This design was run with modified .lib files in place of the original ASAP7 PDK's. Gate delays, capacitances and power were changed (see the excerpt below), so these are not the results of the original ASAP7. The PDK's .lef, .gds and wire RC files are unchanged.

===== src/rtl/module_spi_transaction_ctrl_if.sv =====
// Bundle of the controller's command, register-bank and SPI pins.
// master = transaction controller side, slave = bank/client/SPI device side.
interface module_spi_transaction_ctrl_if #(
    parameter int N          = 2,
    parameter int DATA_WIDTH = 32
);
    logic                  send_i;
    logic [N-1:0]          n_tx_end_i;
    logic                  all_ones_i;
    logic                  all_zeros_i;
    logic [DATA_WIDTH-1:0] data_i;
    logic [N-1:0]          addr_o;
    logic [DATA_WIDTH-1:0] data_o;
    logic                  wr_o;
    logic                  hold_ctrl_o;
    logic                  busy_o;
    logic                  done_o;
    logic [N-1:0]          n_rx_end_o;
    logic                  sck_o;
    logic                  mosi_o;
    logic                  miso_i;
    logic                  cs_o;

    modport master (
        input  send_i, n_tx_end_i, all_ones_i, all_zeros_i, data_i, miso_i,
        output addr_o, data_o, wr_o, hold_ctrl_o, busy_o, done_o, n_rx_end_o,
               sck_o, mosi_o, cs_o
    );

    modport slave (
        output send_i, n_tx_end_i, all_ones_i, all_zeros_i, data_i, miso_i,
        input  addr_o, data_o, wr_o, hold_ctrl_o, busy_o, done_o, n_rx_end_o,
               sck_o, mosi_o, cs_o
    );
endinterface


===== src/rtl/module_spi_transaction_ctrl.sv =====
// SPI mode-0 master that streams bank words 0..n_tx_end out on MOSI and writes
// each received byte back to the same bank address, holding client writes off.
module module_spi_transaction_ctrl #(
    parameter int N          = 2,
    parameter int DATA_WIDTH = 32,
    parameter int DIV        = 5
) (
    input  logic                         clk_i,
    input  logic                         rst_i,
    module_spi_transaction_ctrl_if.master bus
);
    typedef enum logic [2:0] {
        IDLE  = 3'd0,
        LOAD  = 3'd1,
        SHIFT = 3'd2,
        WRITE = 3'd3,
        DONE  = 3'd4
    } state_t;

    localparam int            CW       = (DIV > 1) ? $clog2(DIV) : 1;
    localparam logic [CW-1:0] DIV_LAST = CW'(DIV - 1);

    state_t                state_q, state_d;
    logic [N-1:0]          idx_q, idx_d, end_q, end_d;
    logic [7:0]            tx_q, tx_d, rx_q, rx_d, tx_sel_s;
    logic [CW-1:0]         div_q, div_d;
    logic [3:0]            edge_q, edge_d;
    logic [N-1:0]          addr_q, addr_d, n_rx_end_q, n_rx_end_d;
    logic [DATA_WIDTH-1:0] data_q, data_d;
    logic                  wr_q, wr_d, hold_q, hold_d, busy_q, busy_d, done_q, done_d;
    logic                  sck_q, sck_d, mosi_q, mosi_d, cs_q, cs_d;

    // TX byte source for the word currently addressed; all-ones wins over all-zeros.
    always_comb begin
        if (bus.all_ones_i) begin
            tx_sel_s = 8'hFF;
        end else if (bus.all_zeros_i) begin
            tx_sel_s = 8'h00;
        end else begin
            tx_sel_s = bus.data_i[7:0];
        end
    end

    // Next-state and next-output logic of the transaction FSM.
    always_comb begin
        state_d    = state_q;
        idx_d      = idx_q;
        end_d      = end_q;
        tx_d       = tx_q;
        rx_d       = rx_q;
        div_d      = div_q;
        edge_d     = edge_q;
        addr_d     = addr_q;
        data_d     = data_q;
        wr_d       = 1'b0;
        hold_d     = hold_q;
        busy_d     = busy_q;
        done_d     = 1'b0;
        n_rx_end_d = n_rx_end_q;
        sck_d      = sck_q;
        mosi_d     = mosi_q;
        cs_d       = cs_q;
        case (state_q)
            IDLE: begin
                if (bus.send_i) begin
                    state_d = LOAD;
                    end_d   = bus.n_tx_end_i;
                    idx_d   = '0;
                    addr_d  = '0;
                    busy_d  = 1'b1;
                    hold_d  = 1'b1;
                    cs_d    = 1'b0;
                end else begin
                    state_d = IDLE;
                end
            end
            LOAD: begin
                tx_d    = tx_sel_s;
                mosi_d  = tx_sel_s[7];
                div_d   = '0;
                edge_d  = 4'd0;
                sck_d   = 1'b0;
                state_d = SHIFT;
            end
            SHIFT: begin
                if (div_q == DIV_LAST) begin
                    div_d  = '0;
                    sck_d  = ~sck_q;
                    edge_d = edge_q + 4'd1;
                    if (!sck_q) begin
                        rx_d = {rx_q[6:0], bus.miso_i};
                    end else if (edge_q == 4'd15) begin
                        // Eighth falling edge: byte complete, present it for write-back.
                        state_d = WRITE;
                        wr_d    = 1'b1;
                        data_d  = DATA_WIDTH'(rx_q);
                    end else begin
                        tx_d   = {tx_q[6:0], 1'b0};
                        mosi_d = tx_q[6];
                    end
                end else begin
                    div_d = div_q + CW'(1);
                end
            end
            WRITE: begin
                if (idx_q == end_q) begin
                    state_d = DONE;
                    cs_d    = 1'b1;
                end else begin
                    idx_d   = idx_q + N'(1);
                    addr_d  = idx_q + N'(1);
                    state_d = LOAD;
                end
            end
            DONE: begin
                state_d    = IDLE;
                done_d     = 1'b1;
                n_rx_end_d = end_q;
                busy_d     = 1'b0;
                hold_d     = 1'b0;
            end
            default: begin
                state_d = IDLE;
            end
        endcase
    end

    // State and output registers with synchronous active-low reset.
    always_ff @(posedge clk_i) begin
        if (!rst_i) begin
            state_q    <= IDLE;
            idx_q      <= '0;
            end_q      <= '0;
            tx_q       <= 8'h00;
            rx_q       <= 8'h00;
            div_q      <= '0;
            edge_q     <= 4'd0;
            addr_q     <= '0;
            data_q     <= '0;
            wr_q       <= 1'b0;
            hold_q     <= 1'b0;
            busy_q     <= 1'b0;
            done_q     <= 1'b0;
            n_rx_end_q <= '0;
            sck_q      <= 1'b0;
            mosi_q     <= 1'b0;
            cs_q       <= 1'b1;
        end else begin
            state_q    <= state_d;
            idx_q      <= idx_d;
            end_q      <= end_d;
            tx_q       <= tx_d;
            rx_q       <= rx_d;
            div_q      <= div_d;
            edge_q     <= edge_d;
            addr_q     <= addr_d;
            data_q     <= data_d;
            wr_q       <= wr_d;
            hold_q     <= hold_d;
            busy_q     <= busy_d;
            done_q     <= done_d;
            n_rx_end_q <= n_rx_end_d;
            sck_q      <= sck_d;
            mosi_q     <= mosi_d;
            cs_q       <= cs_d;
        end
    end

    assign bus.addr_o      = addr_q;
    assign bus.data_o      = data_q;
    assign bus.wr_o        = wr_q;
    assign bus.hold_ctrl_o = hold_q;
    assign bus.busy_o      = busy_q;
    assign bus.done_o      = done_q;
    assign bus.n_rx_end_o  = n_rx_end_q;
    assign bus.sck_o       = sck_q;
    assign bus.mosi_o      = mosi_q;
    assign bus.cs_o        = cs_q;
endmodule


===== src/flat_wrapper.sv =====
// flat-port wrapper written by rule: the top's interface ports become plain ports
module module_spi_transaction_ctrl_flat 
#(
    parameter int N          = 2,
    parameter int DATA_WIDTH = 32,
    parameter int DIV        = 5
)
  (clk_i, rst_i, bus_send_i, bus_n_tx_end_i, bus_all_ones_i, bus_all_zeros_i, bus_data_i, bus_miso_i, bus_addr_o, bus_data_o, bus_wr_o, bus_hold_ctrl_o, bus_busy_o, bus_done_o, bus_n_rx_end_o, bus_sck_o, bus_mosi_o, bus_cs_o);
  module_spi_transaction_ctrl_if #(.N(N), .DATA_WIDTH(DATA_WIDTH)) bus_i ();
  input  logic clk_i;
  input  logic rst_i;
  input wire logic [$bits(bus_i.send_i)-1:0] bus_send_i;
  input wire logic [$bits(bus_i.n_tx_end_i)-1:0] bus_n_tx_end_i;
  input wire logic [$bits(bus_i.all_ones_i)-1:0] bus_all_ones_i;
  input wire logic [$bits(bus_i.all_zeros_i)-1:0] bus_all_zeros_i;
  input wire logic [$bits(bus_i.data_i)-1:0] bus_data_i;
  input wire logic [$bits(bus_i.miso_i)-1:0] bus_miso_i;
  output wire logic [$bits(bus_i.addr_o)-1:0] bus_addr_o;
  output wire logic [$bits(bus_i.data_o)-1:0] bus_data_o;
  output wire logic [$bits(bus_i.wr_o)-1:0] bus_wr_o;
  output wire logic [$bits(bus_i.hold_ctrl_o)-1:0] bus_hold_ctrl_o;
  output wire logic [$bits(bus_i.busy_o)-1:0] bus_busy_o;
  output wire logic [$bits(bus_i.done_o)-1:0] bus_done_o;
  output wire logic [$bits(bus_i.n_rx_end_o)-1:0] bus_n_rx_end_o;
  output wire logic [$bits(bus_i.sck_o)-1:0] bus_sck_o;
  output wire logic [$bits(bus_i.mosi_o)-1:0] bus_mosi_o;
  output wire logic [$bits(bus_i.cs_o)-1:0] bus_cs_o;
  assign bus_i.send_i = bus_send_i;
  assign bus_i.n_tx_end_i = bus_n_tx_end_i;
  assign bus_i.all_ones_i = bus_all_ones_i;
  assign bus_i.all_zeros_i = bus_all_zeros_i;
  assign bus_i.data_i = bus_data_i;
  assign bus_i.miso_i = bus_miso_i;
  assign bus_addr_o = bus_i.addr_o;
  assign bus_data_o = bus_i.data_o;
  assign bus_wr_o = bus_i.wr_o;
  assign bus_hold_ctrl_o = bus_i.hold_ctrl_o;
  assign bus_busy_o = bus_i.busy_o;
  assign bus_done_o = bus_i.done_o;
  assign bus_n_rx_end_o = bus_i.n_rx_end_o;
  assign bus_sck_o = bus_i.sck_o;
  assign bus_mosi_o = bus_i.mosi_o;
  assign bus_cs_o = bus_i.cs_o;
  module_spi_transaction_ctrl #(.N(N), .DATA_WIDTH(DATA_WIDTH), .DIV(DIV)) u_core (.clk_i(clk_i), .rst_i(rst_i), .bus(bus_i));
endmodule

===== config.mk =====
export PLATFORM = asap7
export DESIGN_NAME = module_spi_transaction_ctrl_flat
export DESIGN_NICKNAME = d
export VERILOG_FILES = /design/src/rtl/module_spi_transaction_ctrl_if.sv /design/src/rtl/module_spi_transaction_ctrl.sv /design/src/flat_wrapper.sv
export SDC_FILE = /design/constraint.sdc
export NUM_CORES = 1
export LEC_CHECK = 0
export BC_NLDM_LIB_FILES = /design/modified/asap7sc7p5t_AO_RVT_FF_nldm_211120.lib /design/modified/asap7sc7p5t_INVBUF_RVT_FF_nldm_220122.lib /design/modified/asap7sc7p5t_OA_RVT_FF_nldm_211120.lib /design/modified/asap7sc7p5t_SIMPLE_RVT_FF_nldm_211120.lib /design/modified/asap7sc7p5t_SEQ_RVT_FF_nldm_220123.lib
export BUFFER_PORTS_ARGS = -buffer_cell BUFx2_ASAP7_75t_R
export CAP_MARGIN = 20
export CELL_PAD_IN_SITES_DETAIL_PLACEMENT = 1
export CELL_PAD_IN_SITES_GLOBAL_PLACEMENT = 1
export CORE_ASPECT_RATIO = 0.9
export CORE_MARGIN = 1.2
export CORE_UTILIZATION = 35
export CORNER = BC
export CTS_CLUSTER_DIAMETER = 15
export DETAILED_ROUTE_END_ITERATION = 8
export PLACE_DENSITY_LB_ADDON = 0.1
export SYNTH_ARGS = -nofsm -noshare
export SYNTH_HDL_FRONTEND = slang
export SYNTH_SLANG_ARGS = --single-unit

===== constraint.sdc =====
# times in ps, capacitances in fF
create_clock -name clk_i -period 300 [get_ports clk_i]
set_input_delay 45 -clock clk_i [delete_from_list [all_inputs] [get_ports clk_i]]
set_output_delay 45 -clock clk_i [all_outputs]
set_load 1 [all_outputs]

===== asap7_excerpts/config.mk =====
# Some lines of asap7/config.mk
# The design's config.mk overrides what is set with ?=.
export DONT_USE_CELLS          = *x1p*_ASAP7* *xp*_ASAP7*
export DONT_USE_CELLS          += SDF* ICG*
export IO_PLACER_H             ?= M4
export IO_PLACER_V             ?= M5
export MIN_ROUTING_LAYER       ?= M2
export MIN_CLK_ROUTING_LAYER   ?= M4
export MAX_ROUTING_LAYER       ?= M7

===== asap7_excerpts/tech.lef =====
# Some lines of asap7/lef/asap7_tech_1x_201209.lef
LAYER M1
  TYPE ROUTING ;
  DIRECTION VERTICAL ;
  PITCH 0.036 ;
  WIDTH 0.018 ;
END M1
LAYER M2
  TYPE ROUTING ;
  DIRECTION HORIZONTAL ;
  WIDTH 0.018 ;
  PITCH 0.045 0.036 ;
END M2
LAYER M3
  TYPE ROUTING ;
  DIRECTION VERTICAL ;
  PITCH 0.036 ;
  WIDTH 0.018 ;
END M3
LAYER M4
  TYPE ROUTING ;
  DIRECTION HORIZONTAL ;
  PITCH 0.048 ;
  WIDTH 0.024 ;
END M4
LAYER M5
  TYPE ROUTING ;
  DIRECTION VERTICAL ;
  PITCH 0.048 ;
  WIDTH 0.024 ;
END M5
LAYER M6
  TYPE ROUTING ;
  DIRECTION HORIZONTAL ;
  PITCH 0.064 ;
  WIDTH 0.032 ;
END M6
LAYER M7
  TYPE ROUTING ;
  DIRECTION VERTICAL ;
  PITCH 0.064 ;
  WIDTH 0.032 ;
  TYPE ROUTING ;
  DIRECTION VERTICAL ;
END M7
# Some lines of asap7/lef/asap7sc7p5t_28_R_1x_220121a.lef
SITE asap7sc7p5t
  CLASS CORE ;
  SIZE 0.054 BY 0.270 ;
END asap7sc7p5t

===== asap7_excerpts/setRC.tcl =====
# Some lines of asap7/setRC.tcl
# kohm/um and fF/um, for estimates until the routed wires are extracted.
set_layer_rc -layer M2 -resistance 4.62311E-02 -capacitance 1.84542E-01
set_layer_rc -layer M3 -resistance 3.63251E-02 -capacitance 1.53955E-01
set_layer_rc -layer M4 -resistance 2.03083E-02 -capacitance 1.89434E-01
set_layer_rc -layer M5 -resistance 1.93005E-02 -capacitance 1.71593E-01
set_layer_rc -layer M6 -resistance 1.18619E-02 -capacitance 1.76146E-01
set_layer_rc -layer M7 -resistance 1.25311E-02 -capacitance 1.47030E-01
set_wire_rc -signal -resistance 3.23151E-02 -capacitance 1.73323E-01
set_wire_rc -clock -resistance 5.13971E-02 -capacitance 1.44549E-01

===== asap7_excerpts/modified/cells.lib =====
/* modified .lib: these are not the original PDK's values */
/* An excerpt, not the whole library; the values are the modified ones that the flow read. Cells:
   for some kinds of gate, the type with the most instances after synthesis (run 1). Some cells of
   the worst setup path after layout (run 1) are included. Some of that path's arcs have their delay
   table, with only the index points near the path's slews and loads. Where several tables fit an
   arc's edges, the slowest sets its delay; tables that set no delay on this path are left out.
   Further tables are examples, with their first few index points only. Units and nominal
   conditions, the same in each file, are given once. Other cells, attributes and tables are
   omitted. */
/* /design/modified/asap7sc7p5t_AO_RVT_FF_nldm_211120.lib (modified) */
library (asap7sc7p5t_AO_RVT_FF_nldm_211120) {
  delay_model : table_lookup;
  capacitive_load_unit (1,ff);
  leakage_power_unit : "1pW";
  time_unit : "1ps";
  voltage_unit : "1V";
  input_threshold_pct_fall : 50;
  input_threshold_pct_rise : 50;
  nom_voltage : 0.77;
  output_threshold_pct_fall : 50;
  output_threshold_pct_rise : 50;
  slew_lower_threshold_pct_fall : 10;
  slew_lower_threshold_pct_rise : 10;
  slew_upper_threshold_pct_fall : 90;
  slew_upper_threshold_pct_rise : 90;
  lu_table_template (delay_template_7x7_x1) {
    variable_1 : input_net_transition;
    variable_2 : total_output_net_capacitance;
  }
  cell (AO21x1_ASAP7_75t_R) {
    area : 0.08748;
    leakage_power () {
      value : 54.9501;
    }
    pin (Y) {
      direction : output;
      function : "(A1 * A2) + (B)";
    }
    pin (A1) {
      direction : input;
      capacitance : 0.849411;
    }
    pin (A2) {
      direction : input;
      capacitance : 0.868817;
    }
    pin (B) {
      direction : input;
      capacitance : 0.869214;
    }
  }
  cell (AOI22x1_ASAP7_75t_R) {
    area : 0.1458;
    pin (Y) {
      direction : output;
      function : "(!A1 * !B1) + (!A1 * !B2) + (!A2 * !B1) + (!A2 * !B2)";
      timing () {
        related_pin : "B2";
        timing_sense : negative_unate;
        timing_type : combinational;
        when : "(!A1 * !A2 * B1)";
        cell_fall (delay_template_7x7_x1) {
          index_1 ("40, 80, 160");
          index_2 ("11.52, 23.04, 46.08");
          values ( \
            "40.4071, 63.5227, 109.841", \
            "51.7081, 76.2878, 122.452", \
            "66.5296, 98.2422, 147.99" \
          );
        }
      }
    }
    pin (A1) {
      direction : input;
      capacitance : 1.64251;
    }
    pin (A2) {
      direction : input;
      capacitance : 1.8289;
    }
    pin (B1) {
      direction : input;
      capacitance : 1.51137;
    }
    pin (B2) {
      direction : input;
      capacitance : 1.71053;
    }
  }
}
/* /design/modified/asap7sc7p5t_INVBUF_RVT_FF_nldm_220122.lib (modified) */
library (asap7sc7p5t_INVBUF_RVT_FF_nldm_211120) {
  lu_table_template (delay_template_7x7_x1) {
    variable_1 : input_net_transition;
    variable_2 : total_output_net_capacitance;
  }
  power_lut_template (power_template_7x7_x1) {
    variable_1 : input_transition_time;
    variable_2 : total_output_net_capacitance;
  }
  cell (BUFx2_ASAP7_75t_R) {
    area : 0.0729;
    leakage_power () {
      value : 59.1454;
    }
    pin (Y) {
      direction : output;
      function : "A";
      timing () {
        related_pin : "A";
        timing_sense : positive_unate;
        timing_type : combinational;
        cell_rise (delay_template_7x7_x1) {
          index_1 ("5, 10");
          index_2 ("1.44, 2.88, 5.76");
          values ( \
            "13.8596, 16.3575, 20.7867", \
            "15.525, 18.0165, 22.4483" \
          );
        }
      }
      internal_power () {
        related_pin : "A";
        rise_power (power_template_7x7_x1) {
          index_1 ("5, 10, 20");
          index_2 ("1.44, 2.88");
          values ( \
            "0.144196, 0.150777", \
            "0.13988, 0.14561", \
            "0.136216, 0.140219" \
          );
        }
      }
    }
    pin (A) {
      direction : input;
      capacitance : 0.628976;
    }
  }
  cell (INVx1_ASAP7_75t_R) {
    area : 0.04374;
    leakage_power () {
      value : 13.6988;
    }
    pin (Y) {
      direction : output;
      function : "!A";
      timing () {
        related_pin : "A";
        timing_sense : negative_unate;
        timing_type : combinational;
        cell_rise (delay_template_7x7_x1) {
          index_1 ("40, 80, 160");
          index_2 ("1.44, 2.88, 5.76, 11.52");
          values ( \
            "14.9246, 20.7975, 29.6903, 44.5043", \
            "20.1665, 27.9952, 39.9672, 57.9027", \
            "27.4561, 37.8869, 54.2226, 78.1789" \
          );
        }
      }
    }
    pin (A) {
      direction : input;
      capacitance : 0.902505;
    }
  }
}
/* /design/modified/asap7sc7p5t_OA_RVT_FF_nldm_211120.lib (modified) */
library (asap7sc7p5t_OA_RVT_FF_nldm_211120) {
  lu_table_template (delay_template_7x7_x1) {
    variable_1 : input_net_transition;
    variable_2 : total_output_net_capacitance;
  }
  power_lut_template (power_template_7x7_x1) {
    variable_1 : input_transition_time;
    variable_2 : total_output_net_capacitance;
  }
  cell (OA211x2_ASAP7_75t_R) {
    area : 0.11664;
    leakage_power () {
      value : 64.8233;
    }
    pin (Y) {
      direction : output;
      function : "(A1 * B * C) + (A2 * B * C)";
      timing () {
        related_pin : "C";
        timing_sense : positive_unate;
        timing_type : combinational;
        when : "(A1 * A2 * B)";
        cell_fall (delay_template_7x7_x1) {
          index_1 ("80, 160, 320");
          index_2 ("1.44, 2.88");
          values ( \
            "51.105, 54.2167", \
            "68.6112, 72.0345", \
            "94.7547, 98.6063" \
          );
        }
      }
      internal_power () {
        related_pin : "C";
        when : "(!A1 * A2 * B)";
        rise_power (power_template_7x7_x1) {
          index_1 ("5, 10, 20");
          index_2 ("1.44, 2.88");
          values ( \
            "0.195916, 0.201037", \
            "0.194099, 0.199047", \
            "0.191844, 0.196024" \
          );
        }
      }
    }
    pin (A1) {
      direction : input;
      capacitance : 0.681869;
    }
    pin (A2) {
      direction : input;
      capacitance : 0.718728;
    }
    pin (B) {
      direction : input;
      capacitance : 0.550641;
    }
    pin (C) {
      direction : input;
      capacitance : 0.563549;
    }
  }
  cell (OA21x2_ASAP7_75t_R) {
    area : 0.10206;
    pin (Y) {
      direction : output;
      function : "(A1 * B) + (A2 * B)";
      timing () {
        related_pin : "A1";
        timing_sense : positive_unate;
        timing_type : combinational;
        cell_fall (delay_template_7x7_x1) {
          index_1 ("10, 20, 40");
          index_2 ("1.44, 2.88");
          values ( \
            "18.0556, 20.5361", \
            "20.2547, 22.7275", \
            "23.7309, 26.284" \
          );
        }
      }
    }
    pin (A1) {
      direction : input;
      capacitance : 0.77913;
    }
    pin (A2) {
      direction : input;
      capacitance : 0.817097;
    }
    pin (B) {
      direction : input;
      capacitance : 0.801764;
    }
  }
}
/* /design/modified/asap7sc7p5t_SIMPLE_RVT_FF_nldm_211120.lib (modified) */
library (asap7sc7p5t_SIMPLE_RVT_FF_nldm_250407) {
  lu_table_template (delay_template_7x7) {
    variable_1 : input_net_transition;
    variable_2 : total_output_net_capacitance;
  }
  cell (AND2x2_ASAP7_75t_R) {
    area : 0.08748;
    cell_leakage_power : 63.9726;
    leakage_power () {
      value : 63.9726;
    }
    pin (Y) {
      direction : output;
      function : "(A * B)";
    }
    pin (A) {
      direction : input;
      capacitance : 0.72953;
    }
    pin (B) {
      direction : input;
      capacitance : 0.744344;
    }
  }
  cell (AND3x2_ASAP7_75t_R) {
    area : 0.10206;
    pin (Y) {
      direction : output;
      function : "(A * B * C)";
      timing () {
        related_pin : "A";
        timing_sense : positive_unate;
        timing_type : combinational;
        cell_rise (delay_template_7x7) {
          index_1 ("20, 40");
          index_2 ("11.52, 23.04");
          values ( \
            "45.6649, 63.4687", \
            "50.9581, 68.8175" \
          );
        }
      }
    }
    pin (A) {
      direction : input;
      capacitance : 0.843823;
    }
    pin (B) {
      direction : input;
      capacitance : 0.789912;
    }
    pin (C) {
      direction : input;
      capacitance : 0.832718;
    }
  }
  cell (NAND2x1_ASAP7_75t_R) {
    area : 0.08748;
    cell_leakage_power : 38.7021;
    leakage_power () {
      value : 38.7021;
    }
    pin (Y) {
      direction : output;
      function : "(!A) + (!B)";
      timing () {
        related_pin : "A";
        timing_sense : negative_unate;
        timing_type : combinational;
        cell_rise (delay_template_7x7) {
          index_1 ("5, 10, 20");
          index_2 ("0.72, 1.44, 2.88");
          values ( \
            "6.35905, 8.0009, 11.1924", \
            "7.70306, 9.35472, 12.568", \
            "10.0813, 12.0465, 15.3865" \
          );
        }
      }
    }
    pin (A) {
      direction : input;
      capacitance : 1.07898;
    }
    pin (B) {
      direction : input;
      capacitance : 1.08055;
    }
  }
  cell (NOR2x1_ASAP7_75t_R) {
    area : 0.08748;
    cell_leakage_power : 22.4777;
    leakage_power () {
      value : 22.4777;
    }
    pin (Y) {
      direction : output;
      function : "(!A * !B)";
      timing () {
        related_pin : "A";
        timing_sense : negative_unate;
        timing_type : combinational;
        cell_rise (delay_template_7x7) {
          index_1 ("5, 10, 20");
          index_2 ("0.72, 1.44");
          values ( \
            "6.24663, 7.9858", \
            "7.36866, 9.16334", \
            "8.8142, 10.9539" \
          );
        }
      }
    }
    pin (A) {
      direction : input;
      capacitance : 1.28554;
    }
    pin (B) {
      direction : input;
      capacitance : 1.30294;
    }
  }
  cell (OR3x1_ASAP7_75t_R) {
    area : 0.08748;
    cell_leakage_power : 50.9647;
    leakage_power () {
      value : 50.9647;
    }
    pin (Y) {
      direction : output;
      function : "(A) + (B) + (C)";
      timing () {
        related_pin : "A";
        timing_sense : positive_unate;
        timing_type : combinational;
        cell_rise (delay_template_7x7) {
          index_1 ("5, 10, 20");
          index_2 ("0.72, 1.44");
          values ( \
            "10.5847, 12.7901", \
            "12.0757, 14.2839", \
            "14.1124, 16.3524" \
          );
        }
      }
    }
    pin (A) {
      direction : input;
      capacitance : 0.705991;
    }
    pin (B) {
      direction : input;
      capacitance : 0.662242;
    }
    pin (C) {
      direction : input;
      capacitance : 0.697969;
    }
  }
  cell (TIELOx1_ASAP7_75t_R) {
    area : 0.04374;
    cell_leakage_power : 0.872046;
    leakage_power () {
      value : 0.872046;
    }
    pin (L) {
      direction : output;
      function : "0";
    }
  }
  cell (XNOR2x2_ASAP7_75t_R) {
    area : 0.16038;
    cell_leakage_power : 78.7262;
    leakage_power () {
      value : 78.7262;
    }
    pin (Y) {
      direction : output;
      function : "(A * B) + (!A * !B)";
      timing () {
        related_pin : "A";
        timing_sense : non_unate;
        timing_type : combinational;
        cell_rise (delay_template_7x7) {
          index_1 ("5, 10");
          index_2 ("1.44, 2.88");
          values ( \
            "17.0029, 18.8622", \
            "17.9504, 19.8141" \
          );
        }
      }
    }
    pin (A) {
      direction : input;
      capacitance : 1.23375;
    }
    pin (B) {
      direction : input;
      capacitance : 1.15635;
    }
  }
}
/* /design/modified/asap7sc7p5t_SEQ_RVT_FF_nldm_220123.lib (modified) */
library (asap7sc7p5t_SEQ_RVT_FF_nldm_220123) {
  lu_table_template (delay_template_7x7) {
    variable_1 : input_net_transition;
    variable_2 : total_output_net_capacitance;
  }
  power_lut_template (passive_power_template_7x1) {
    variable_1 : input_transition_time;
  }
  cell (DFFHQNx1_ASAP7_75t_R) {
    area : 0.2916;
    leakage_power () {
      value : 88.9118;
    }
    pin (QN) {
      direction : output;
      function : "IQN";
      timing () {
        related_pin : "CLK";
        timing_sense : non_unate;
        timing_type : rising_edge;
        cell_fall (delay_template_7x7) {
          index_1 ("20, 40");
          index_2 ("2.88, 5.76, 11.52, 23.04");
          values ( \
            "54.5078, 65.0535, 82.6574, 115.078", \
            "59.1725, 69.7179, 87.3095, 119.746" \
          );
        }
      }
    }
    pin (CLK) {
      direction : input;
      capacitance : 0.579431;
      internal_power () {
        when : "(!D * !QN)";
        fall_power (passive_power_template_7x1) {
          index_1 ("5, 10, 20");
          values ( \
            "0.518256, 0.514073, 0.510349" \
          );
        }
      }
    }
    pin (D) {
      direction : input;
      capacitance : 0.689698;
    }
    ff (IQN,IQNN) {
      clocked_on : "CLK";
      next_state : "!D";
    }
  }
}

# results with the modified .lib
Cells and area after synthesis (run 1), for the excerpt's cell types:

Cells by type
* DFFHQNx1: number 45, area of all instances 13.122 µm²
* BUFx2: number 35, area of all instances 2.552 µm²
* INVx1: number 34, area of all instances 1.487 µm²
* OA211x2: number 32, area of all instances 3.732 µm²
* AO21x1: number 20, area of all instances 1.750 µm²
* NAND2x1: number 20, area of all instances 1.750 µm²
* OR3x1: number 17, area of all instances 1.487 µm²
* NOR2x1: number 12, area of all instances 1.050 µm²
* AND2x2: number 10, area of all instances 0.875 µm²
* OA21x2: number 9, area of all instances 0.919 µm²
* XNOR2x2: number 2, area of all instances 0.321 µm²
* AOI22x1: number 1, area of all instances 0.146 µm²
* AND3x2: number 1, area of all instances 0.102 µm²
* TIELOx1: number 1, area of all instances 0.044 µm²
* other types (16): number 31, area of all instances 3.528 µm²
* total: number 270, area of all instances 32.863 µm²

Slew, load and delay along the final worst setup path (run 1):

With extracted wires. A load is pins plus wire; the timer also models wire resistance, so a delay can differ from the table's value at that load.

* path kind: register to register
* launch clock arrival: 46.1 ps

Arcs
* DFFHQNx1: arc CLK -> QN, edge in and out rise -> fall, input wire delay 0.0 ps, input slew 36.1 ps, load 5.98 fF, cell delay 69.3 ps, output arrival 115.3 ps
* INVx1: arc A -> Y, edge in and out fall -> rise, input wire delay 0.2 ps, input slew 48.0 ps, load 3.49 fF, cell delay 24.1 ps, output arrival 139.7 ps
* AND3x2: arc A -> Y, edge in and out rise -> rise, input wire delay 0.3 ps, input slew 31.2 ps, load 12.15 fF, cell delay 49.0 ps, output arrival 189.0 ps
* AOI22x1: arc B2 -> Y, edge in and out rise -> fall, input wire delay 0.7 ps, input slew 49.6 ps, load 16.18 fF, cell delay 50.5 ps, output arrival 240.3 ps
* OA211x2: arc C -> Y, edge in and out fall -> fall, input wire delay 4.2 ps, input slew 90.0 ps, load 0.96 fF, cell delay 52.2 ps, output arrival 296.7 ps
* OA21x2: arc A1 -> Y, edge in and out fall -> fall, input wire delay 0.1 ps, input slew 12.1 ps, load 0.74 fF, cell delay 17.3 ps, output arrival 314.1 ps

* arrival time: 314.2 ps
* required time: 349.4 ps
* path slack: 35.2 ps

# results with the modified .lib
==> impl_results.md, run 1 <==
* Yosys top cell area share at 39.9%
* Seq/Total Area, Yosys at 39.9%
* Hold bufs inserted after CTS at 0
* Clock Path Buffers at 2
* Clock group share of total power at about a quarter
* Root Buffer: BUFx2
* Post-synthesis cell count at 270
* Yosys warns at 1
* Reg power frac at approximately two fifths
* GPL Wtd Cong at roughly 0.52
* Syn Std Cell Area at between 30 and 40 sq um
* Syn avg cell area at about 0.12 sq um
* Die width at around 13 um
* Max_slew headroom at about 66%
* Core ar. at about 90 sq um
* ANT cells at 0
* H-tree depth at 2
* Die height at between 10 and 15 um
* Critical path arrival at between 300 and 400 ps
* Leak at about 14 nW
* Hold Vio Cnt, Final at 0
* Congestion Overflow GR at 0
* Synth-to-Final Area Change at 11.4%
* Worst-Margin Slew at approximately 110 ps
* Die Area at approximately 150 sq um
* Io pins at 83
* Period utilisation layout at between 80 and 90%
* Via density at around 6.1
* M3 wire len at 265 um
* Largest net degree at the start of global routing at 25
* Number of max-cap violations at 0
* Dpl ws at between 30 and 40 ps
* Worst Skew at 4.07 ps
* Port Buffer Count at 34
* Fraction of layout cells with a size suffix above 1 at 35.2%
* Post-synth top area cell: DFFHQNx1
* # DRC at 0
* Vias in the first global route at 2256
* Worst-Skew Late Latency at about 47 ps
* Dpl hpwl at about 440 um
* Antenna Violating Nets Remaining at 0
* NumNets Final at 340
* Async S/R FF share, synth at 0%
* Pre-antenna DRT Iters at 3
* Final TNS setup at 0 ps
* Max-slew violations at 0
* NetSw at 0.217 mW
* Slowest stage delay, CP at 69 ps
* Dominant synthesized flop cell: DFFHQNx1
* M4 wire length at around 26 um
* Routed M2 length at around 270 um
* Internal power at just over 0.3 mW
* Initial DRC Count at 96
* Post-CTS Resized at 0
* Maximum VDD drop at 3.19 mV
* Final worst path period need at between 200 and 300 ps
* Via Count at between 2000 and 2500
* Clock transition at path regs at 38 ps
* Final WL at 592 um
* CP endpoint kind: flop
* Fmax at between 3 and 4 GHz
* Setup violations, final at 0
* Synth area leaders: DFFHQNx1 40%, OA211x2 11%, BUFx2 7.8%, AO21x1 5.3%, NAND2x1 5.3%
* Status: completed
* CP Cell Sequence: INVx1, AND3x2, AOI22x1, OA211x2, OA21x2
* Crit path max fanout at 15
* Crit Path Category: flop to flop
* CTS sink cnt at 45
* First-pass GRT wire length at 987 um
* Sw frac at 41.8%
* Wire per inst at 1.61 um
* CP startpoint kind: flop
* Initial Util at 36.3%
* CTS tree: built
* Yosys cell types at 30
* Critical path's slowest cell: DFFHQNx1
* Top Metal Used: M5
* Min-delay worst type: input pin to flop
* Total global-route track usage at 5.00%
* Number of CTS-inserted buffers at 5
* Worst Setup Slack, final at about 35 ps
* Combinational power share at between 30% and 40%
* Post-CTS Setup Repair Bufs at 0
* #FFs+latches synth at 45
* Pwr dens at between 10000 and 15000 nW/um^2
* Worst EP required at around 350 ps
* RSZ-0062 raised after global routing: no
* Site Rows at 33
==> critical path: cells and delay by family, from the launching register on <==
family / cells / cell delay, ps
AOI/OAI and AO/OA: 3 / 120
buffers and inverters: 1 / 24
DFF: 1 / 69
and+or+nand+nor: 1 / 49
==> final cells by class <==
type                    count  area (sq um)
fillers                   599          53.8
inverters                  36          1.60
tie cells                  24          1.05
multi-input cells         149          15.0
well taps                  66          1.92
clock inverters             1        0.0729
repair buffers             39          2.92
flip-flops and latches     45          13.1
clock buffers               7         0.919
==> flip-flops by register name, summed over array words and instances (netlist names) <==
signal,cells
u_core.bus.mosi_o,1
u_core.edge_q,4
u_core.bus.cs_o,1
u_core.div_q,3
u_core.bus.hold_ctrl_o,1
u_core.bus.done_o,1
u_core.idx_q,2
u_core.end_q,2
u_core.bus.data_o,8
u_core.bus.sck_o,1
u_core.bus.wr_o,1
u_core.state_q,3
u_core.tx_q,7
u_core.rx_q,8
u_core.bus.n_rx_end_o,2
==> worst paths after layout <==
| check | slack, ps | cells past startpoint | to | startpoint |
|---|---|---|---|---|
| worst max-delay path | 35 | 5 | u_core.tx_q[4]$_SDFFE_PN0P_ | u_core.state_q[1]$_SDFFE_PN0P_ |
| worst min-delay path | 14 | 2 | u_core.end_q[1]$_SDFFE_PN0P_ | bus_n_tx_end_i[1] |
| worst max register to register | 35 | 5 | u_core.tx_q[4]$_SDFFE_PN0P_ | u_core.state_q[1]$_SDFFE_PN0P_ |
| worst min register to register | 56 | 2 | u_core.tx_q[0]$_SDFFE_PN0P_ | u_core.tx_q[0]$_SDFFE_PN0P_ |
==> routing by layer <==
layer	global-route usage (%)	up-vias
M7	0	-
M6	0	0
M5	1.84	0
M4	1.65	41
M3	9.66	85
M2	11.2	1181
M1	-	923
==> power by group through the flow <==
stage | sequential, mW | clock [mW] | combinational [mW]
after floorplan | 0.214 | 0 | 0.162
after global placement | 0.217 | 0 | 0.171
after detailed placement | 0.217 | 0 | 0.172
after CTS | 0.211 | 0.141 | 0.172
after global routing | 0.213 | 0.146 | 0.182
final | 0.211 | 0.138 | 0.171
==> cells in the mapped netlist, types with 3 or more instances <==
master / n
OR3x1: 17
AND3x1: 7
DFFHQNx1: 45
NAND2x1: 20
BUFx6f: 3
AND2x2: 10
BUFx2: 35
OA21x2: 9
AND4x1: 3
AO21x1: 20
NOR2x1: 12
INVx1: 34
OA211x2: 32
==> kinds of logic (layout without fill, tap and decap cells) <==
| family | Yosys count | count (layout) | share of synthesized area, % |
|---|---|---|---|
| buffers and inverters | 75 | 83 | 14.2 |
| other | 1 | 24 | 0.133 |
| and+or+nand+nor | 76 | 76 | 21.0 |
| AOI/OAI and AO/OA | 70 | 70 | 23.2 |
| DFF | 45 | 45 | 39.9 |
| xor gates and xnor gates | 3 | 3 | 1.46 |
==> cells in the final DEF (no fill, tap or decap), types with 9 or more instances in the layout <==
cell type   n
DFFHQNx1   45
BUFx2      39
INVx1      34
OA211x2    32
TIELOx1    24
NAND2x1    20
AO21x1     20
OR3x1      17
NOR2x1     12
AND2x2     10
OA21x2      9
==> stage by stage <==
stage	area (sq um)	cells	hold slack, ps	utilization, %	total power [mW]
floorplan	33.9	293	53.1	-	0.377
global placement	35.6	359	54.6	39.4	0.388
detailed placement	35.6	359	54.8	39.4	0.389
CTS	36.6	367	12.3	40.5	0.524
global route	36.6	367	10.6	40.5	0.541
finish	36.6	367	13.5	40.5	0.520
Power figures use the tool's default switching activity.
==> run 2: changes to the inputs <==
MAX_ROUTING_LAYER = M5   (was not set)
# results with the modified .lib
==> impl_results.md, run 2 (synthesized netlist as in run 1, its figures left out) <==
* Status: completed
* Fraction of layout cells with a size suffix above 1 at between 30% and 40%
* Core ar. at around 90 sq um
* Hold bufs inserted after CTS at 0
* Hold Vio Cnt, Final at 0
* CTS sink cnt at 45
* Root Buffer: BUFx2
* Commonest cells after routing, fill and taps aside: 45 x DFFHQNx1, 40 x BUFx2, 34 x INVx1
* Worst EP required at 349 ps
* Wire per inst at between 1.5 and 2 um
* Leak at between 10 and 15 nW
* Clock transition at path regs at 37 ps
* Number of max-cap violations at 0
* Period utilisation layout at between 80 and 90%
* Post-CTS Resized at 0
* CP endpoint kind: flop
* Worst r2r src: u_core.state_q[1]$_SDFFE_PN0P_
* Clock group share of total power at between 20% and 30%
* Initial Util at 36.3%
* FF-to-FF setup slack at roughly 37 ps
* Final TNS setup at 0 ps
* CP startpoint kind: flop
* Number of CTS-inserted buffers at 5
* Max-slew violations at 0
* Sw frac at about two fifths
* Final WL at between 500 and 600 um
* Reg power frac at approximately 40%
* NetSw at around 0.21 mW
* Combinational power share at around a third
* Vias in the first global route at approximately 2200
* H-tree depth at 2
* Die width at 12.6 um
* Setup violations, final at 0
* Dpl hpwl at 449 um
* Synth-to-Final Area Change at 12.4%
* GPL Wtd Cong at ~0.53
* Maximum VDD drop at about 4.2 mV
* RSZ-0062 raised after global routing: no
* Max_slew headroom at about 67%
* Antenna Violating Nets Remaining at 0
* Crit Path Category: flop to flop
* Total global-route track usage at ~6.4%
* Worst Setup EP: u_core.bus.mosi_o$_SDFFE_PN0P_
* First-pass GRT wire length at 965 um
* Worst R2R Path Depth at 5
* CTS tree: built
* Worst Skew at ~4.5 ps
* Crit path max fanout at 15
* Site Rows at 33
* Worst-Margin Slew at between 100 and 150 ps
* Final worst path period need at roughly 260 ps
* Largest net degree at the start of global routing at 25
* Pwr dens at about 15000 nW/um^2
* Via Count at between 2000 and 2500
* Die height at approximately 12 um
* Reg-to-Reg End: u_core.bus.mosi_o$_SDFFE_PN0P_
* # DRC at 0
* Clock Path Buffers at 2
* Congestion Overflow GR at 0
* Min-delay worst type: input pin to flop
* Commonest non-fill, non-tap cell in the layout: DFFHQNx1
* Port Buffer Count at 34
* NumNets Final at 340
* Via density at 5.96
* Internal power at roughly 0.33 mW
* Crit. Startpoint: u_core.state_q[1]$_SDFFE_PN0P_
* Worst-Skew Late Latency at 47 ps
* ANT cells at 0
* Critical path arrival at 311 ps
* Worst Hold Margin at 14.9 ps
* Fmax at 3.81 GHz
* Initial DRC Count at 45
* Pre-antenna DRT Iters at 3
* Die Area at ~150 sq um
* Post-CTS Setup Repair Bufs at 0
* Io pins at 83
run 2: changes by cell type in the layout (fill, tap and decap cells not counted), sizes merged:
cell / change
INV: -1
BUF: +1
run 2: worst min path at each step:
stage                                           start                           to  slack, ps  cells after the start
after floorplan           u_core.tx_q[0]$_SDFFE_PN0P_  u_core.tx_q[0]$_SDFFE_PN0P_         53                      2
after global routing                       bus_miso_i  u_core.rx_q[0]$_SDFFE_PN0P_         12                      2
after CTS                                  bus_miso_i  u_core.rx_q[0]$_SDFFE_PN0P_         13                      2
after detailed placement  u_core.tx_q[0]$_SDFFE_PN0P_  u_core.tx_q[0]$_SDFFE_PN0P_         54                      2
after global placement    u_core.tx_q[0]$_SDFFE_PN0P_  u_core.tx_q[0]$_SDFFE_PN0P_         54                      2
final                                      bus_miso_i  u_core.rx_q[0]$_SDFFE_PN0P_         15                      2
run 2: worst max-delay path, cell delays in order, from the launching register on:
cell and delay (ps):
DFFHQNx1 69, INVx1 24, AND3x2 49, AOI22x1 50
OA211x2 51, OA21x2 17
run 2: power groups by stage:
stage	Sequential, mW	Clock (mW)	Combinational, mW
after floorplan	0.214	0	0.162
after global placement	0.217	0	0.171
after detailed placement	0.217	0	0.172
after CTS	0.211	0.163	0.172
after global routing	0.212	0.168	0.182
final	0.211	0.159	0.171
run 2: layout make-up:
cell class                      instances  area, sq um
Timing Repair Buffer                   39         2.92
Multi-Input combinational cell        149         15.0
Fill cell                             607         53.5
Clock buffer                            8         1.31
Tie cell                               24         1.05
Tap cell                               66         1.92
Inverter                               36         1.60
Sequential cell                        45         13.1
run 2: per-layer routing:
metal  global-route usage, %  routed length [um]  vias to the layer above
M2                      11.0                 275                     1145
M4                      1.49                  20                       41
M5                      1.79                  30                        0
M7                         -                   0                        -
M1                         -                   -                      923
M3                      9.68                 264                       79
M6                         -                   0                        0
run 2: per-stage QoR:
| stage | cells | instance area [sq um] | util [%] | power [mW] | setup WS (ps) |
|---|---|---|---|---|---|
| 2_1_floorplan | 293 | 33.9 | - | 0.377 | 73.8 |
| 3_3_place_gp | 359 | 35.6 | 39.4 | 0.388 | 35.5 |
| 3_5_place_dp | 359 | 35.6 | 39.4 | 0.389 | 36.0 |
| 4_1_cts | 367 | 36.9 | 40.8 | 0.546 | 37.6 |
| 5_1_grt | 367 | 36.9 | 40.8 | 0.562 | 27.9 |
| 6_report | 367 | 36.9 | 40.8 | 0.540 | 37.2 |
==> run 3: changes to the inputs <==
clock period = 325 ps   (was 300 ps; I/O delays follow)
# results with the modified .lib
==> impl_results.md, run 3 (synthesized netlist as in run 1, its figures left out) <==
* Status: completed
* Max_slew headroom at around two thirds
* Crit path max fanout at 13
* Via density at 5.92
* Setup violations, final at 0
* Worst-Margin Slew at 107 ps
* Worst r2r src: u_core.state_q[2]$_SDFFE_PN0P_
* Clock Path Buffers at 2
* Site Rows at 33
* Final TNS setup at 0 ps
* Post-CTS Setup Repair Bufs at 0
* GPL Wtd Cong at 0.544
* Pwr dens at approximately 12000 nW/um^2
* Min-delay worst type: input pin to flop
* Hold Path Stages at 2
* Final WL at between 500 and 600 um
* Commonest non-fill, non-tap cell in the layout: DFFHQNx1
* CTS sink cnt at 45
* Io pins at 83
* Post-CTS Resized at 0
* Crit. Startpoint: u_core.state_q[2]$_SDFFE_PN0P_
* Die width at around 13 um
* Clock transition at path regs at 37 ps
* Worst-Skew Late Latency at 47 ps
* First-pass GRT wire length at approximately 980 um
* Initial DRC Count at just under 80
* Dpl cell area at between 30 and 40 sq um
* CTS tree: built
* Die height at between 10 and 15 um
* Hold Vio Cnt, Final at 0
* Final worst path period need at about 250 ps
* Worst EP required at 362 ps
* H-tree depth at 2
* Post-route cell area at about 36 sq um
* WHS Endpoint: u_core.end_q[1]$_SDFFE_PN0P_
* CP endpoint kind: flop
* Max-slew violations at 0
* Hold Startpoint: bus_n_tx_end_i[1]
* Antenna Violating Nets Remaining at 0
* Number of CTS-inserted buffers at 5
* NumNets Final at roughly 340
* Sequential Area at around 13 sq um
* Hold bufs inserted after CTS at 0
* # fillers at 590
* Fraction of layout cells with a size suffix above 1 at between 30% and 40%
* CP startpoint kind: flop
* Via Count at 2162
* FF-to-FF setup slack at a little over 70 ps
* Period utilisation layout at about four fifths
* Vias in the first global route at 2216
* Critical path arrival at around 290 ps
* Core ar. at 90.5 sq um
* Initial Util at 36.3%
* Total global-route track usage at under 10%
* ANT cells at 0
* Worst Skew at roughly 4.5 ps
* Commonest cells after routing, fill and taps aside: 45 x DFFHQNx1, 39 x BUFx2, 34 x INVx1
* Worst R2R Path Depth at 6
* Reg-to-Reg End: u_core.edge_q[2]$_SDFFE_PN0P_
* Port Buffer Count at 34
* RSZ-0062 raised after global routing: no
* Dpl hpwl at between 400 and 500 um
* Synth-to-Final Area Change at 9.81%
* Crit Path Category: flop to flop
* Largest net degree at the start of global routing at 25
* Congestion Overflow GR at 0
* Multi-input gate area at approximately 15 sq um
* Pre-antenna DRT Iters at 3
* Root Buffer: BUFx2
* Die Area at around 150 sq um
* Wire per inst at between 1.5 and 2 um
* Number of max-cap violations at 0
* # DRC at 0
* Fmax at about 3.9 GHz
* Maximum VDD drop at about 2.4 mV
* Leak at roughly 14 nW
[run 3: layer usage]
layer / routed length, um / global-route usage, % / vias up
M7: 0 / - / -
M6: 0 / - / 0
M5: 29 / 1.79 / 0
M4: 26 / 1.73 / 39
M3: 255 / 9.80 / 84
M2: 269 / 11.0 / 1120
M1: - / - / 919
[run 3: layout make-up]
type / instances / area share, %
Multi-Input combinational cell: 149 / 41.6
Tie cell: 24 / 2.91
Inverter: 36 / 4.44
Sequential cell: 45 / 36.4
Clock buffer: 6 / 1.33
Tap cell: 66 / 5.33
Clock inverter: 2 / 0.404
Timing Repair Buffer: 37 / 7.60
[run 3: worst max-delay path, cell delays in order (launching register included)]
cell and delay (ps):
DFFHQNx1 80, INVx2 16, OR5x1 41, BUFx3 29, NAND2x1 17, AND5x1 38
OA31x2 21
[run 3: worst max path at each step]
stage / end / slack [ps] / cells after the start
3_3_place_gp: u_core.edge_q[2]$_SDFFE_PN0P_ / 73 / 6
6_report: u_core.edge_q[2]$_SDFFE_PN0P_ / 71 / 6
3_5_place_dp: u_core.edge_q[2]$_SDFFE_PN0P_ / 73 / 6
4_1_cts: u_core.edge_q[2]$_SDFFE_PN0P_ / 73 / 6
5_1_grt: u_core.edge_q[2]$_SDFFE_PN0P_ / 64 / 6
2_1_floorplan: u_core.edge_q[2]$_SDFFE_PN0P_ / 99 / 5
[run 3: metrics by stage]
step	setup WS (ps)	instances	hold WS, ps	power (mW)	utilization (%)
floorplan	98.8	293	53.1	0.348	-
global placement	73.1	357	54.5	0.357	39.2
detailed placement	72.8	357	54.7	0.358	39.2
CTS	73.0	365	16.8	0.455	39.9
global route	64.1	365	15.1	0.471	39.9
finish	71.4	365	17.5	0.451	39.9
[run 3: power by group]
part / total, mW / switching, mW / internal, mW
clock network: 0.0998 / 0.0786 / 0.0213
registers: 0.198 / 0.0253 / 0.173
logic: 0.153 / 0.0934 / 0.0592
